[config.mk]
export PLATFORM = ihp-sg13g2
export DESIGN_NAME = branch_predictor_flat
export DESIGN_NICKNAME = d
export VERILOG_FILES = /design/src/rtl/bp_pkg.sv /design/src/rtl/branch_predictor_if.sv /design/src/rtl/sat_counter2.sv /design/src/rtl/branch_predictor.sv /design/src/flat_wrapper.sv
export SDC_FILE = /design/constraint.sdc
export NUM_CORES = 2
export LEC_CHECK = 0
export CORE_MARGIN = 20
export CORE_UTILIZATION = 45
export CTS_CLUSTER_DIAMETER = 30
export CTS_CLUSTER_SIZE = 8
export DETAILED_ROUTE_END_ITERATION = 10
export DONT_BUFFER_PORTS = 1
export MAX_ROUTING_LAYER = Metal4
export PLACE_DENSITY = 0.62
export SLEW_MARGIN = 30
export SYNTH_ARGS = -nofsm -noshare
export SYNTH_HDL_FRONTEND = slang
export SYNTH_SLANG_ARGS = --single-unit
[constraint.sdc]
create_clock -name clk -period 29.4 [get_ports clk]
set_clock_uncertainty 0.15 [all_clocks]
set_input_delay 2.94 -clock clk [delete_from_list [all_inputs] [get_ports clk]]
set_output_delay 2.94 -clock clk [all_outputs]
set_load 0.01 [all_outputs]
[src/rtl/bp_pkg.sv]
// rtl/bp_pkg.sv - shared encodings and default sizing for the branch predictor
package bp_pkg;

  localparam int BP_ENTRIES = 16;
  localparam int BP_IDX_W   = $clog2(BP_ENTRIES);

  typedef enum logic [1:0] {
    SNT = 2'b00,
    WNT = 2'b01,
    WT  = 2'b10,
    ST  = 2'b11
  } ctr_e;

endpackage

[src/rtl/branch_predictor_if.sv]
// rtl/branch_predictor_if.sv - fetch lookup, EX resolution and statistics signals
interface branch_predictor_if;

  logic [31:0] if_pc;
  logic        predict_taken;
  logic [31:0] predict_target;
  logic        ex_branch;
  logic [31:0] ex_pc;
  logic        ex_taken;
  logic [31:0] ex_target;
  logic        ex_prediction;
  logic        mispredict;
  logic [31:0] redirect_pc;
  logic [15:0] branch_count;
  logic [15:0] miss_count;

  modport master (
    output if_pc, ex_branch, ex_pc, ex_taken, ex_target, ex_prediction,
    input  predict_taken, predict_target, mispredict, redirect_pc,
           branch_count, miss_count
  );

  modport slave (
    input  if_pc, ex_branch, ex_pc, ex_taken, ex_target, ex_prediction,
    output predict_taken, predict_target, mispredict, redirect_pc,
           branch_count, miss_count
  );

endinterface

[src/rtl/sat_counter2.sv]
// rtl/sat_counter2.sv - next state of a 2-bit saturating branch history counter
module sat_counter2
  import bp_pkg::*;
(
  input  ctr_e cur,
  input  logic taken,
  output ctr_e nxt
);

  always_comb begin
    nxt = cur;
    case (cur)
      SNT:     nxt = taken ? WNT : SNT;
      WNT:     nxt = taken ? WT  : SNT;
      WT:      nxt = taken ? ST  : WNT;
      ST:      nxt = taken ? ST  : WT;
      default: nxt = cur;
    endcase
  end

endmodule

[src/rtl/branch_predictor.sv]
// rtl/branch_predictor.sv - direct-mapped BTB with 2-bit counters, combinational lookup
module branch_predictor
  import bp_pkg::*;
#(
  parameter int ENTRIES = BP_ENTRIES
) (
  input  logic               clk,
  input  logic               rst,
  branch_predictor_if.slave  bus
);

  localparam int IDX_W = $clog2(ENTRIES);
  localparam int TAG_W = 30 - IDX_W;

  logic              valid_q  [ENTRIES];
  logic [TAG_W-1:0]  tag_q    [ENTRIES];
  logic [31:0]       target_q [ENTRIES];
  ctr_e              ctr_q    [ENTRIES];

  logic [IDX_W-1:0]  f_idx, e_idx;
  logic [TAG_W-1:0]  f_tag, e_tag;
  logic              f_hit, e_hit;
  ctr_e              f_ctr, e_ctr, e_ctr_nxt;
  logic [15:0]       branch_cnt_q, miss_cnt_q;
  logic              unused_pc_bits;

  assign f_idx = bus.if_pc[IDX_W+1:2];
  assign f_tag = bus.if_pc[31:IDX_W+2];
  assign e_idx = bus.ex_pc[IDX_W+1:2];
  assign e_tag = bus.ex_pc[31:IDX_W+2];
  assign unused_pc_bits = ^{bus.if_pc[1:0], bus.ex_pc[1:0]};

  // Lookup reads registered state only, so a same-index update lands next cycle
  assign f_ctr = ctr_q[f_idx];
  assign f_hit = valid_q[f_idx] && (tag_q[f_idx] == f_tag);
  assign bus.predict_taken  = f_hit && f_ctr[1];
  assign bus.predict_target = f_hit ? target_q[f_idx] : 32'd0;

  assign e_ctr = ctr_q[e_idx];
  assign e_hit = valid_q[e_idx] && (tag_q[e_idx] == e_tag);

  assign bus.mispredict  = bus.ex_branch && (bus.ex_prediction != bus.ex_taken);
  assign bus.redirect_pc = !bus.mispredict ? 32'd0 :
                           bus.ex_taken    ? bus.ex_target : bus.ex_pc + 32'd4;

  sat_counter2 u_ctr (
    .cur   (e_ctr),
    .taken (bus.ex_taken),
    .nxt   (e_ctr_nxt)
  );

  always_ff @(posedge clk or posedge rst) begin
    if (rst) begin
      for (int i = 0; i < ENTRIES; i++) begin
        valid_q[i]  <= 1'b0;
        tag_q[i]    <= '0;
        target_q[i] <= 32'd0;
        ctr_q[i]    <= WNT;
      end
    end else if (bus.ex_branch) begin
      if (e_hit) begin
        ctr_q[e_idx] <= e_ctr_nxt;
        if (bus.ex_taken) target_q[e_idx] <= bus.ex_target;
      end else if (bus.ex_taken) begin
        // Taken miss evicts whatever aliased into this slot
        valid_q[e_idx]  <= 1'b1;
        tag_q[e_idx]    <= e_tag;
        target_q[e_idx] <= bus.ex_target;
        ctr_q[e_idx]    <= WT;
      end
    end
  end

  always_ff @(posedge clk or posedge rst) begin
    if (rst) begin
      branch_cnt_q <= 16'd0;
      miss_cnt_q   <= 16'd0;
    end else begin
      if (bus.ex_branch && branch_cnt_q != 16'hFFFF) branch_cnt_q <= branch_cnt_q + 16'd1;
      if (bus.mispredict && miss_cnt_q != 16'hFFFF)  miss_cnt_q   <= miss_cnt_q + 16'd1;
    end
  end

  assign bus.branch_count = branch_cnt_q;
  assign bus.miss_count   = miss_cnt_q;

endmodule

[src/flat_wrapper.sv]
// flat-port wrapper written by rule: the top's interface ports become plain ports
module branch_predictor_flat import bp_pkg::*;
#(
  parameter int ENTRIES = BP_ENTRIES
)
  (clk, rst, bus_if_pc, bus_ex_branch, bus_ex_pc, bus_ex_taken, bus_ex_target, bus_ex_prediction, bus_predict_taken, bus_predict_target, bus_mispredict, bus_redirect_pc, bus_branch_count, bus_miss_count);
  branch_predictor_if bus_i ();
  input  logic clk;
  input  logic rst;
  input wire logic [$bits(bus_i.if_pc)-1:0] bus_if_pc;
  input wire logic [$bits(bus_i.ex_branch)-1:0] bus_ex_branch;
  input wire logic [$bits(bus_i.ex_pc)-1:0] bus_ex_pc;
  input wire logic [$bits(bus_i.ex_taken)-1:0] bus_ex_taken;
  input wire logic [$bits(bus_i.ex_target)-1:0] bus_ex_target;
  input wire logic [$bits(bus_i.ex_prediction)-1:0] bus_ex_prediction;
  output wire logic [$bits(bus_i.predict_taken)-1:0] bus_predict_taken;
  output wire logic [$bits(bus_i.predict_target)-1:0] bus_predict_target;
  output wire logic [$bits(bus_i.mispredict)-1:0] bus_mispredict;
  output wire logic [$bits(bus_i.redirect_pc)-1:0] bus_redirect_pc;
  output wire logic [$bits(bus_i.branch_count)-1:0] bus_branch_count;
  output wire logic [$bits(bus_i.miss_count)-1:0] bus_miss_count;
  assign bus_i.if_pc = bus_if_pc;
  assign bus_i.ex_branch = bus_ex_branch;
  assign bus_i.ex_pc = bus_ex_pc;
  assign bus_i.ex_taken = bus_ex_taken;
  assign bus_i.ex_target = bus_ex_target;
  assign bus_i.ex_prediction = bus_ex_prediction;
  assign bus_predict_taken = bus_i.predict_taken;
  assign bus_predict_target = bus_i.predict_target;
  assign bus_mispredict = bus_i.mispredict;
  assign bus_redirect_pc = bus_i.redirect_pc;
  assign bus_branch_count = bus_i.branch_count;
  assign bus_miss_count = bus_i.miss_count;
  branch_predictor #(.ENTRIES(ENTRIES)) u_core (.clk(clk), .rst(rst), .bus(bus_i));
endmodule
==> flow_summary.ini <==
[power]
irDropWorstVdd_v = 0.00120
p_per_area_mw_per_mm2 = 48.5
p_total_uw = 5530
power_leakage_uw = 7.24

[yosys]
synth-seq-cells = 1008
synth.avg_cell_area_um2 = 25.5
synth_fp_nets = 3887
netlist_area_mm2 = 0.0966
yosys_warnings = 1
ys_types = 37
netlist_instances = 3786
synth_seq_area_share_pct = 51.1

[placement]
portBuffers = 0
dpl_cell_area_mm2 = 0.0938
post-dp-hpwl_um = 139000
gp_congestion = 0.589

[clock_network]
clockBufferDepth = 4
clock-sinks = 1008
cts_setup_buffers = 0
cts_tree = built
cts-hold-fix-buffers = 0
htreeDepth = 6
cts_resized = 0
clock_latency_ns = 0.42
cts_buffers = 378
cts.clk_slew.worst_paths_ns = 0.02
root_buffer = buf_16

[global_routing]
grt_pass1_wl_um = 305000
grt_usage_pct = 14.6
gr-total-overflow = 0
antenna_found_initial = 1
grt_start_max_net_pins = 241
grt_pass1_vias = 34983

[detailed_routing]
wirelength_um = 215000
vias_per_cell = 7.51
ant_nets = 0
dr.pass1.iters = 5
drtIter0Drc = 1740
via_count = 32442
wl_per_cell_um = 49.8
drcViolationCount = 0

[floorplanning]
ios = 199
dieArea_mm2 = 0.253
dieWidth_um = 503
tap_cells = 0
num_rows = 121
core_area_mm2 = 0.212
die_h_um = 503
start_util_pct = 45.6

[timing]
rsz0062_at_grt = false
drv_fanout = 2
hold_viol_final = 0
worstMarginPinSlew_ns = 1.39
setup_viol = 0
slew_violations = 0
slew-limit-headroom_pct = 44.7
fin_tns_setup_ns = 0
timing.hold.ws_ns = 0.143
finalCriticalPeriod_ns = 10.34
fin_crit_sh_pct = 35.2
fmax_mhz = 96.7

[worst_setup_path]
path_class = input pin to primary output
crit_path_max_incr_delay_ns = 0.87
slowest_stage = buf_8
cp-end-kind = primary output
crit_chain = buf_8 -> mux4_1 -> nor2b_1 -> a21oi_1 -> o21ai_1 -> xnor2_1 -> nand4_1 -> nor4_1 -> nand4_1 -> buf_1 -> buf_1 -> nor2b_1
crit_required_ns = 26.31
crit_arrival_ns = 7.25
cp-start-kind = input pin
cp_max_fo = 230

[cells_and_area]
mostFrequentLayoutCells = 1054 x mux2_1, 1008 x dfrbpq_1, 401 x buf_16
final_common_cell = mux2_1
final_area_mm2 = 0.114
drive_gt1_share_pct = 12.7
fin_util_pct = 53.9
syn_to_final_growth_pct = 18.2
final_nets = 4190

[status]
violations = capacitance limit, fanout limit
status = finished, violations left

[min_path]
hp-class = flip-flop to flip-flop

[job]
maxCapViolCount = 1
logic make-up after synthesis:
logic type | Yosys count | synth area share [%]
AOI/OAI and AO/OA | 153 | 1.55
and+or+nand+nor | 629 | 5.67
buffers and inverters | 467 | 5.54
xor gates and xnor gates | 98 | 1.47
muxes | 1431 | 34.7
DFF | 1008 | 51.1
layout make-up:
| class | instances | area [µm²] |
|---|---|---|
| antenna | 1 | 5.44 |
| clock buffer | 432 | 18900 |
| clock inverter | 177 | 1200 |
| fill | 10197 | 97700 |
| inverter | 37 | 209 |
| multi-input combinational | 2311 | 41900 |
| sequential | 1008 | 49400 |
| timing repair buffer | 353 | 2590 |
cell usage after synthesis, drive strengths merged:
cell type / n / area share, %
o21ai: 59 / 0.55
xor2: 27 / 0.41
a221oi: 11 / 0.17
xnor2: 71 / 1.1
buf: 430 / 5.3
nand2: 84 / 0.63
a22oi: 16 / 0.18
nand3b: 2 / 0.026
nor2: 174 / 1.3
inv: 37 / 0.22
nand4: 19 / 0.21
or3: 1 / 0.013
nand3: 40 / 0.38
and2: 69 / 0.65
nor2b: 67 / 0.63
and3: 5 / 0.066
nor4: 46 / 0.53
a21o: 7 / 0.092
or2: 15 / 0.14
and4: 6 / 0.090
dfrbpq: 1008 / 51
a21oi: 60 / 0.56
nor3: 52 / 0.50
or4: 5 / 0.075
nand2b: 44 / 0.41
mux2: 1054 / 20
mux4: 377 / 15
state kept, by name (all words and copies together), names as in the netlist:
name,count
u_core.bus.miss_count,16
u_core.target_q,512
u_core.tag_q,416
u_core.valid_q,16
u_core.ctr_q,32
u_core.bus.branch_count,16
stage by stage:
step                cells  setup slack, ns
floorplan            3786             9.23
finish               4319            19.06
global placement     3678            19.31
CTS                  4288            19.32
global route         4318            18.41
detailed placement   3679            19.22
power by group:
part	switching (µW)	total [µW]	internal, µW
sequential	114	2310	2200
combinational	147	427	280
clock	708	2790	2080
total	969	5530	4560
worst max-delay path: cells and delay by family:
| family | cells | cell delay [ns] |
|---|---|---|
| AOI/OAI and AO/OA | 2 | 0.21 |
| xor gates and xnor gates | 1 | 0.26 |
| buffers and inverters | 3 | 1.42 |
| muxes | 1 | 0.45 |
| and+or+nand+nor | 5 | 1.80 |
path summary, 6_finish.rpt:
kind	end	slack, ns	startpoint	depth (start not counted)
max in group asynchronous	u_core.tag_q[248]	24.37	rst	9
max	bus_predict_target[4]	19.06	bus_if_pc[4]	12
max reg2reg	u_core.tag_q[144]	25.03	u_core.tag_q[138]	13
min	u_core.valid_q[15]	0.14	u_core.valid_q[15]	1
min reg2reg	u_core.valid_q[15]	0.14	u_core.valid_q[15]	1
min in group asynchronous	u_core.target_q[265]	2.63	rst	1
per-layer routing:
metal / global-route usage, % / routed length, µm
Metal5: - / 0
Metal4: 0.264 / 4770
Metal3: 17.8 / 99500
Metal2: 25.0 / 111000
Note: power is estimated with default switching activity, not from simulation.
